--- src/rtl/ipif_pkg.sv ---
// Shared constants and helpers for the IPIF bus-side register interface.
package ipif_pkg;

  localparam logic [1:0] AXI_RESP_OKAY   = 2'b00;
  localparam logic [1:0] AXI_RESP_SLVERR = 2'b10;
  localparam int         ADDR_LSB        = 2;

  // Byte-merge a write into an existing word: strobed bytes take the new value.
  function automatic logic [31:0] strb_merge(input logic [31:0] old_w,
                                             input logic [31:0] new_w,
                                             input logic [3:0]  strb);
    logic [31:0] res;
    for (int b = 0; b < 4; b++) begin
      res[8*b +: 8] = strb[b] ? new_w[8*b +: 8] : old_w[8*b +: 8];
    end
    return res;
  endfunction

endpackage

--- src/rtl/ipif_axil_slave.sv ---
// AXI4-Lite slave, bus-clock side of the IPIF register block.
// Turns AXI accesses into one-hot RdCE/WrCE pulses, owns the bus-written bank
// and returns IP-side values on reads. WrCE leads the visible bank update by
// one cycle; the clock converter delays CE to line the two up again.
module ipif_axil_slave
  import ipif_pkg::*;
#(
  parameter int  C_S_AXI_DATA_WIDTH = 32,
  parameter int  C_S_AXI_ADDR_WIDTH = 8,
  parameter int  N_REG              = 2,
  parameter type PARAM_T            = logic [N_REG*C_S_AXI_DATA_WIDTH-1:0],
  parameter PARAM_T RESET_VAL       = '0
) (
  input  logic                            S_AXI_ACLK,
  input  logic                            S_AXI_ARESETN,
  input  logic [C_S_AXI_ADDR_WIDTH-1:0]   S_AXI_AWADDR,
  input  logic                            S_AXI_AWVALID,
  output logic                            S_AXI_AWREADY,
  input  logic [C_S_AXI_DATA_WIDTH-1:0]   S_AXI_WDATA,
  input  logic [3:0]                      S_AXI_WSTRB,
  input  logic                            S_AXI_WVALID,
  output logic                            S_AXI_WREADY,
  output logic [1:0]                      S_AXI_BRESP,
  output logic                            S_AXI_BVALID,
  input  logic                            S_AXI_BREADY,
  input  logic [C_S_AXI_ADDR_WIDTH-1:0]   S_AXI_ARADDR,
  input  logic                            S_AXI_ARVALID,
  output logic                            S_AXI_ARREADY,
  output logic [C_S_AXI_DATA_WIDTH-1:0]   S_AXI_RDATA,
  output logic [1:0]                      S_AXI_RRESP,
  output logic                            S_AXI_RVALID,
  input  logic                            S_AXI_RREADY,
  output logic [N_REG-1:0]                RdCE,
  output logic [N_REG-1:0]                WrCE,
  output PARAM_T                          params_from_bus,
  input  PARAM_T                          params_to_bus
);

  localparam int IDX_W = C_S_AXI_ADDR_WIDTH - ADDR_LSB;

  if (C_S_AXI_DATA_WIDTH != 32) begin : g_bad_data_width
    $error("ipif_axil_slave: C_S_AXI_DATA_WIDTH must be 32");
  end
  if ($bits(PARAM_T) != N_REG*32) begin : g_bad_param_t
    $error("ipif_axil_slave: PARAM_T width must be N_REG*32");
  end
  if ((2**IDX_W) < N_REG) begin : g_bad_addr_width
    $error("ipif_axil_slave: address width too small for N_REG");
  end

  // Same flat/word view of the bank that the clock converter uses.
  typedef union packed {
    PARAM_T                  flat;
    logic [N_REG-1:0][31:0]  word;
  } bank_t;

  logic              ready_en_q;
  logic              aw_full_q, aw_full_d;
  logic [IDX_W-1:0]  aw_idx_q, aw_idx_d;
  logic              w_full_q, w_full_d;
  logic [31:0]       w_data_q, w_data_d;
  logic [3:0]        w_strb_q, w_strb_d;
  logic              bvalid_q, bvalid_d;
  logic [1:0]        bresp_q, bresp_d;
  bank_t             bank_q, bank_d;
  logic              wr_fire;
  logic [N_REG-1:0]  wrce;

  logic              ar_full_q, ar_full_d;
  logic [IDX_W-1:0]  ar_idx_q, ar_idx_d;
  logic              rvalid_q, rvalid_d;
  logic [1:0]        rresp_q, rresp_d;
  logic [31:0]       rdata_q, rdata_d;
  logic [N_REG-1:0]  rdce;
  logic [31:0]       rd_word;
  bank_t             to_bus;

  logic              unused_addr_bits;
  assign unused_addr_bits = ^{S_AXI_AWADDR[ADDR_LSB-1:0], S_AXI_ARADDR[ADDR_LSB-1:0]};

  assign to_bus.flat = params_to_bus;

  // Hold all READYs low during reset and for the release edge itself.
  always_ff @(posedge S_AXI_ACLK or negedge S_AXI_ARESETN) begin
    if (!S_AXI_ARESETN) ready_en_q <= 1'b0;
    else                ready_en_q <= 1'b1;
  end

  assign S_AXI_AWREADY = ready_en_q && !aw_full_q;
  assign S_AXI_WREADY  = ready_en_q && !w_full_q;
  assign S_AXI_ARREADY = ready_en_q && !ar_full_q && !rvalid_q;

  // Write path next state: capture AW/W independently, fire once both held and B is free.
  always_comb begin
    aw_full_d = aw_full_q;
    aw_idx_d  = aw_idx_q;
    w_full_d  = w_full_q;
    w_data_d  = w_data_q;
    w_strb_d  = w_strb_q;
    bvalid_d  = bvalid_q;
    bresp_d   = bresp_q;
    bank_d    = bank_q;
    wr_fire   = aw_full_q && w_full_q && !bvalid_q;
    wrce      = '0;
    for (int i = 0; i < N_REG; i++) begin
      wrce[i] = wr_fire && (aw_idx_q == IDX_W'(i));
    end
    if (S_AXI_AWVALID && S_AXI_AWREADY) begin
      aw_full_d = 1'b1;
      aw_idx_d  = S_AXI_AWADDR[C_S_AXI_ADDR_WIDTH-1:ADDR_LSB];
    end
    if (S_AXI_WVALID && S_AXI_WREADY) begin
      w_full_d = 1'b1;
      w_data_d = S_AXI_WDATA;
      w_strb_d = S_AXI_WSTRB;
    end
    if (bvalid_q && S_AXI_BREADY) bvalid_d = 1'b0;
    if (wr_fire) begin
      aw_full_d = 1'b0;
      w_full_d  = 1'b0;
      bvalid_d  = 1'b1;
      bresp_d   = (|wrce) ? AXI_RESP_OKAY : AXI_RESP_SLVERR;
      for (int i = 0; i < N_REG; i++) begin
        if (wrce[i]) bank_d.word[i] = strb_merge(bank_q.word[i], w_data_q, w_strb_q);
      end
    end
  end

  // Write path state.
  always_ff @(posedge S_AXI_ACLK or negedge S_AXI_ARESETN) begin
    if (!S_AXI_ARESETN) begin
      aw_full_q   <= 1'b0;
      aw_idx_q    <= '0;
      w_full_q    <= 1'b0;
      w_data_q    <= '0;
      w_strb_q    <= '0;
      bvalid_q    <= 1'b0;
      bresp_q     <= AXI_RESP_OKAY;
      bank_q.flat <= RESET_VAL;
    end else begin
      aw_full_q <= aw_full_d;
      aw_idx_q  <= aw_idx_d;
      w_full_q  <= w_full_d;
      w_data_q  <= w_data_d;
      w_strb_q  <= w_strb_d;
      bvalid_q  <= bvalid_d;
      bresp_q   <= bresp_d;
      bank_q    <= bank_d;
    end
  end

  // Read path next state: RdCE in the cycle after AR, data sampled at its end.
  always_comb begin
    ar_full_d = ar_full_q;
    ar_idx_d  = ar_idx_q;
    rvalid_d  = rvalid_q;
    rresp_d   = rresp_q;
    rdata_d   = rdata_q;
    rdce      = '0;
    rd_word   = '0;
    for (int i = 0; i < N_REG; i++) begin
      rdce[i] = ar_full_q && (ar_idx_q == IDX_W'(i));
      if (ar_idx_q == IDX_W'(i)) rd_word = to_bus.word[i];
    end
    if (S_AXI_ARVALID && S_AXI_ARREADY) begin
      ar_full_d = 1'b1;
      ar_idx_d  = S_AXI_ARADDR[C_S_AXI_ADDR_WIDTH-1:ADDR_LSB];
    end
    if (rvalid_q && S_AXI_RREADY) rvalid_d = 1'b0;
    if (ar_full_q) begin
      ar_full_d = 1'b0;
      rvalid_d  = 1'b1;
      rresp_d   = (|rdce) ? AXI_RESP_OKAY : AXI_RESP_SLVERR;
      rdata_d   = (|rdce) ? rd_word : 32'h0;
    end
  end

  // Read path state.
  always_ff @(posedge S_AXI_ACLK or negedge S_AXI_ARESETN) begin
    if (!S_AXI_ARESETN) begin
      ar_full_q <= 1'b0;
      ar_idx_q  <= '0;
      rvalid_q  <= 1'b0;
      rresp_q   <= AXI_RESP_OKAY;
      rdata_q   <= '0;
    end else begin
      ar_full_q <= ar_full_d;
      ar_idx_q  <= ar_idx_d;
      rvalid_q  <= rvalid_d;
      rresp_q   <= rresp_d;
      rdata_q   <= rdata_d;
    end
  end

  assign S_AXI_BVALID    = bvalid_q;
  assign S_AXI_BRESP     = bresp_q;
  assign S_AXI_RVALID    = rvalid_q;
  assign S_AXI_RRESP     = rresp_q;
  assign S_AXI_RDATA     = rdata_q;
  assign WrCE            = wrce;
  assign RdCE            = rdce;
  assign params_from_bus = bank_q.flat;

endmodule

--- config.mk ---
export PLATFORM = ihp-sg13g2
export DESIGN_NAME = ipif_axil_slave
export DESIGN_NICKNAME = d
export VERILOG_FILES = /design/src/rtl/ipif_pkg.sv /design/src/rtl/ipif_axil_slave.sv
export SDC_FILE = /design/constraint.sdc
export NUM_CORES = 1
export LEC_CHECK = 0
export ABC_AREA = 1
export BUFFER_PORTS_ARGS = -buffer_cell sg13g2_buf_2
export CORE_MARGIN = 20
export CORE_UTILIZATION = 40
export CTS_CLUSTER_SIZE = 4
export DETAILED_ROUTE_END_ITERATION = 12
export PLACE_DENSITY = 0.66
export SLEW_MARGIN = 5
export SYNTH_ARGS = -nofsm -noshare
export SYNTH_HDL_FRONTEND = slang
export SYNTH_SLANG_ARGS = --single-unit
--- constraint.sdc ---
create_clock -name S_AXI_ACLK -period 1.6 [get_ports S_AXI_ACLK]
set_input_delay 0.16 -clock S_AXI_ACLK [delete_from_list [all_inputs] [get_ports S_AXI_ACLK]]
set_output_delay 0.16 -clock S_AXI_ACLK [all_outputs]
set_load 0.005 [all_outputs]
## Word-level counts from Yosys, hierarchy flattened

Cells that the tools add are included.

- Flip-flop bits (word level): 154
- Latch bits: 0
- RAM bits: 0
- Bits in read-only memories: 0
- Input port bits: 123
- Output and inout bits: 109
- Logic and storage cells: 74
- Memories kept: 0

- Add/subtract/negate cells: 0
- Multiply operators: 0
- Divide/modulo/power cells: 0
- Magnitude comparators: 0
- Eq/ne operators: 2
- Shifts and indexed selects: 0
- Multiplexer cells: 15
- Bitwise operators: 0
- Reductions and logical operators: 36

Operators with widths:

| cell | number |
|---|---|
| 2-to-1 mux 32 bit | 3 |
| AND reduction 3 bit | 8 |
| logical AND 1 bit | 15 |
| == test 6 x 1 -> 1 bit, second input constant | 2 |
| zero test 6 bit | 2 |
| 2-to-1 mux 1 bit | 10 |
| nonzero test 2 bit | 4 |
| zero test 1 bit | 5 |
| 2-to-1 mux 2 bit | 2 |
| OR reduction 2 bit | 2 |

## Depth between registers and ports, before layout

- Depth in word-level cells: 6
- Depth in mapped cells: 8
- Depth with buffers taken out: 6

## Worst setup path after synthesis

Ideal clock, no wire load.

- Path type: register -> register
- Start point: register aw_full_q
- End point: register bank_q (netlist bit params_from_bus[16])
- Library setup time: 0.117 ns
- Data arrival time: 0.872 ns
- Data required time: 1.483 ns
- Path slack: 0.611 ns
- Cell stages (with the launch flop): 8
- Buffers on the path: 1
- Clock period less this slack: 0.989 ns
- Cell sequence: dfrbpq_1 -> inv_2 -> nor3_2 -> inv_2 -> nor3_2 -> buf_8 -> nand3_1 -> nand2_1

- Cells in the longest elaborated chain, start to end: 4

Ends and longest elaborated chain:

| what | line | source |
|---|---|---|
| start, declared | ipif_axil_slave.sv:58 | `logic aw_full_q, aw_full_d;` |
| start signal, assigned | ipif_axil_slave.sv:141 | `aw_full_q <= aw_full_d;` |
| logical AND 1 bit (2 in a row) | ipif_axil_slave.sv:103 | `wr_fire = aw_full_q && w_full_q && !bvalid_q;` |
| logical AND 1 bit | ipif_axil_slave.sv:106 | `wrce[i] = wr_fire && (aw_idx_q == IDX_W'(i));` |
| via WrCE[0] | ipif_axil_slave.sv:34 | `output logic [N_REG-1:0] WrCE,` |
| AND reduction 3 bit (no line) | n/a |  |
| end signal, assigned | ipif_axil_slave.sv:148 | `bank_q <= bank_d;` |
| end, declared | ipif_axil_slave.sv:65 | `bank_t bank_q, bank_d;` |

The timed path passes the listed nets, and every way through them passes these cells.
A chain may end at the register's enable or synchronous reset.

## Final worst setup path

- Start point: register aw_idx_q[2]
- End point: output WrCE[0]

- Cells in the longest elaborated chain, start to end: 2

Ends and longest elaborated chain:

| what | line | source |
|---|---|---|
| start, declared | ipif_axil_slave.sv:59 | `logic [IDX_W-1:0] aw_idx_q, aw_idx_d;` |
| start signal, assigned | ipif_axil_slave.sv:142 | `aw_idx_q <= aw_idx_d;` |
| zero test 6 bit | ipif_axil_slave.sv:106 |  |
| logical AND 1 bit | ipif_axil_slave.sv:106 |  |
| end, declared | ipif_axil_slave.sv:34 |  |

No other way between the ends.

==> flow_summary.ini <==
[run_status]
status = finished with violations
violations = fanout limit

[power]
p_sw_mw = 2.46
intPower_mw = 10.3
switching_share_pct = 19.4
pwr-share-comb_pct = 12.6
power_frac_seq_pct = 53.9
p_per_area_nw_per_um2 = 750
total_leakage_power_nw = 929
peakVddDrop_uv = 22400
p_clk_share_pct = 33.6

[grt]
antenna_found_initial = 0
grt_max_degree = 17
grt_pass1_vias = 6165
grtUsageTotal_pct = 8.39
gr-total-overflow = 0
grt_pass1_wl_mm = 43.7

[hold_path]
worst_hold_path.num_cells = 5
hold_start = params_to_bus[41]
min_to = S_AXI_RDATA[9]
hold_path.class = primary input to register

[setup_path]
path_cells = nor2_1, nand3_1, buf_4, nor3_2, buf_2, buf_2, buf_2
start_kind = register
r2r_cells = 9
cp_common_cell = buf_2
crit_required_ns = 1.44
criticalPathCategory = register to primary output
r2r-start = ar_idx_q[1]
cp_max_fo = 6
rr_endpoint = S_AXI_RDATA[2]
cp_data_arrival_time_ns = 1.29
end_kind = primary output
max_stage_delay_ns = 0.18
r2r_slack_ns = 0.27
slowest_stage = dfrbpq_1

[sta]
hold_slack_ns = 0.0477
hold_viol = 0
fanout_violations = 1
tightest_slew_ns = 0.320
max_freq_mhz = 691
finalSetupTns_ns = 0
relSlewSlack_pct = 87.2
setup_slack_ns = 0.153
fin_crit_sh_pct = 90.4
setup_viol = 0
rsz0062_at_grt = no
clock_skew_ns = 0.00436
min_period_ns = 1.45
maxSlewViolCount = 0

[synthesis]
synth-compound-area-share_pct = 3.15
synth_xor_area_share_pct = 0
synth_seq_area_share_pct = 60.8
ys_warn_count = 1
avgSynthCellArea_um2 = 17.8
synthCells = 688
muxShareOfSynthArea_pct = 6.66
ys_seq_elements = 152
synth_comb_area_leader = simple AND/OR/NAND/NOR gates
synth_area_um2 = 12300
yosys.area_share.simple_pct = 23.0
ys_types = 19

[place]
dpl.hpwl_mm = 22.3
dp_worst_setup_slack_ns = 0.286
gp_congestion = 0.556
place_area_um2 = 14500
place.port_buffers = 225

[clock_tree]
htree_levels = 5
cts_inserted_buffers = 49
cts_tree = done
cts_sinks = 152
cts.root.buffer_cell = buf_8
clk_latency_ns = 0.37
cts_buffer_depth = 3
path_clk_slew_ns = 0.03

[cells_and_area]
fill_cells = 1591
diodes = 0
fin_util_pct = 57.0
finalNetCount = 1190
areaGrowthSynthToFinish_pct = 38.3
final_area_um2 = 16900
drive_gt1_share_pct = 27.6

[routing]
drc_errors = 0
wirelength_mm = 28.7
post_drt_wl_per_cell_um = 26.8
drtIter0Drc = 233
vias = 5710
dr.pass1.iters = 4
vias_per_cell = 5.32
final_antenna_net_count = 0

[floorplanning]
io-pin-count = 232
fp-row-count = 45
die-area_um2 = 46200
tap_cells = 0
initial_core_util_pct = 41.2
die_width_um = 215
die_h_um = 215
core_um2 = 29700

[job]
maxCapViolCount = 0
[kinds of logic (layout without fill, tap and decap cells)]
logic type,after synthesis,in the layout
and+or+nand+nor,353,353
DFF,152,152
buffers and inverters,94,478
muxes,45,45
AOI/OAI and AO/OA,42,42
other,2,3
[worst max path at each step]
stage	to	cells after the start	startpoint
6_report	WrCE[0]	7	aw_idx_q[2]
5_1_grt	WrCE[1]	7	aw_idx_q[2]
4_1_cts	WrCE[1]	6	aw_idx_q[2]
3_5_place_dp	params_from_bus[33]	8	aw_idx_q[2]
3_3_place_gp	S_AXI_RDATA[4]	8	ar_idx_q[1]
2_1_floorplan	params_from_bus[16]	7	aw_full_q
[power by group through the flow]
| stage | clock, mW | sequential (mW) | combinational (mW) |
|---|---|---|---|
| 4_1_cts | 4.33 | 6.86 | 1.61 |
| 6_report | 4.27 | 6.85 | 1.60 |
| 3_5_place_dp | 0 | 6.90 | 1.52 |
| 5_1_grt | 4.52 | 6.94 | 1.78 |
| 2_1_floorplan | 0 | 6.74 | 0.896 |
| 3_3_place_gp | 0 | 6.88 | 1.49 |
[what timing repair did]
| item | 4_1_cts | 5_1_grt |
|---|---|---|
| hold buffers | 51 | 0 |
| resized for setup | 1 | 3 |
| pin swaps | 0 | 2 |
| setup buffers | 0 | 3 |
| setup endpoints to repair | 1 | 3 |
| endpoints found under the hold margin | 51 | 0 |
[layout make-up]
cell class / count / area [um^2] / share of cell area, %
timing repair buffer: 377 / 3670 / 21.6
clock buffer: 49 / 1500 / 8.88
inverter: 44 / 243 / 1.43
sequential: 152 / 7450 / 43.9
clock inverter: 8 / 43.5 / 0.257
tie: 3 / 21.8 / 0.128
multi-input combinational: 440 / 4020 / 23.7
[flip-flops by register name, summed over array words and instances, names as in the netlist]
| name | count |
|---|---|
| S_AXI_RVALID | 1 |
| aw_idx_q | 6 |
| aw_full_q | 1 |
| w_data_q | 32 |
| S_AXI_RDATA | 32 |
| ar_idx_q | 6 |
| params_from_bus | 64 |
| S_AXI_BVALID | 1 |
| ar_full_q | 1 |
| S_AXI_RRESP | 1 |
| ready_en_q | 1 |
| S_AXI_BRESP | 1 |
| w_full_q | 1 |
| w_strb_q | 4 |
[layout by cell type (no fill, tap or decap)]
master         instances
a21oi_2                1
buf_2                236
buf_4                  1
buf_16                16
inv_1                 50
inv_2                  2
nand3_1               97
a21oi_1                7
nor3_2                 5
tielo                  2
nand2_1              230
tiehi                  1
buf_8                 35
nand4_1                8
dlygate4sd3_1         51
nor2b_1                1
buf_1                 87
o21ai_1               34
dfrbpq_1             152
mux2_1                45
nor3_1                 2
nor2_1                10
[metrics by stage]
step / std cells / power, mW
finish: 1073 / 12.7
global route: 1073 / 13.2
CTS: 1070 / 12.8
detailed placement: 962 / 8.41
global placement: 962 / 8.38
floorplan: 689 / 7.64
[synth_stat cells]
cell / n / area share (%)
mux2_1: 45 / 6.7
a21oi_1: 7 / 0.52
buf_1: 32 / 1.9
nand3_1: 97 / 7.2
nand4_1: 8 / 0.71
nor2b_1: 1 / 0.074
nor3_1: 2 / 0.15
dfrbpq_1: 152 / 61
nor2_1: 10 / 0.59
inv_2: 2 / 0.12
o21ai_1: 34 / 2.5
tiehi: 1 / 0.059
nand2_1: 230 / 14
a21oi_2: 1 / 0.12
tielo: 1 / 0.059
buf_8: 9 / 1.7
inv_1: 42 / 1.9
nor3_2: 5 / 0.67
buf_2: 9 / 0.67
[critical path, delay by kind of cell, from the launching register on]
family / cells / cell delay (ns)
buffers and inverters: 4 / 0.45
AND/OR/NAND/NOR: 3 / 0.28
flip-flops: 1 / 0.18
[per-layer routing]
layer   vias up  wire length (um)  track usage, %
Metal1     3118                 -               -
Metal4        0               551           0.125
Metal2     2543             16300            22.0
Metal5        -                 0               0
Metal3       49             11900            12.5
Note: power is estimated with default switching activity, not from simulation.
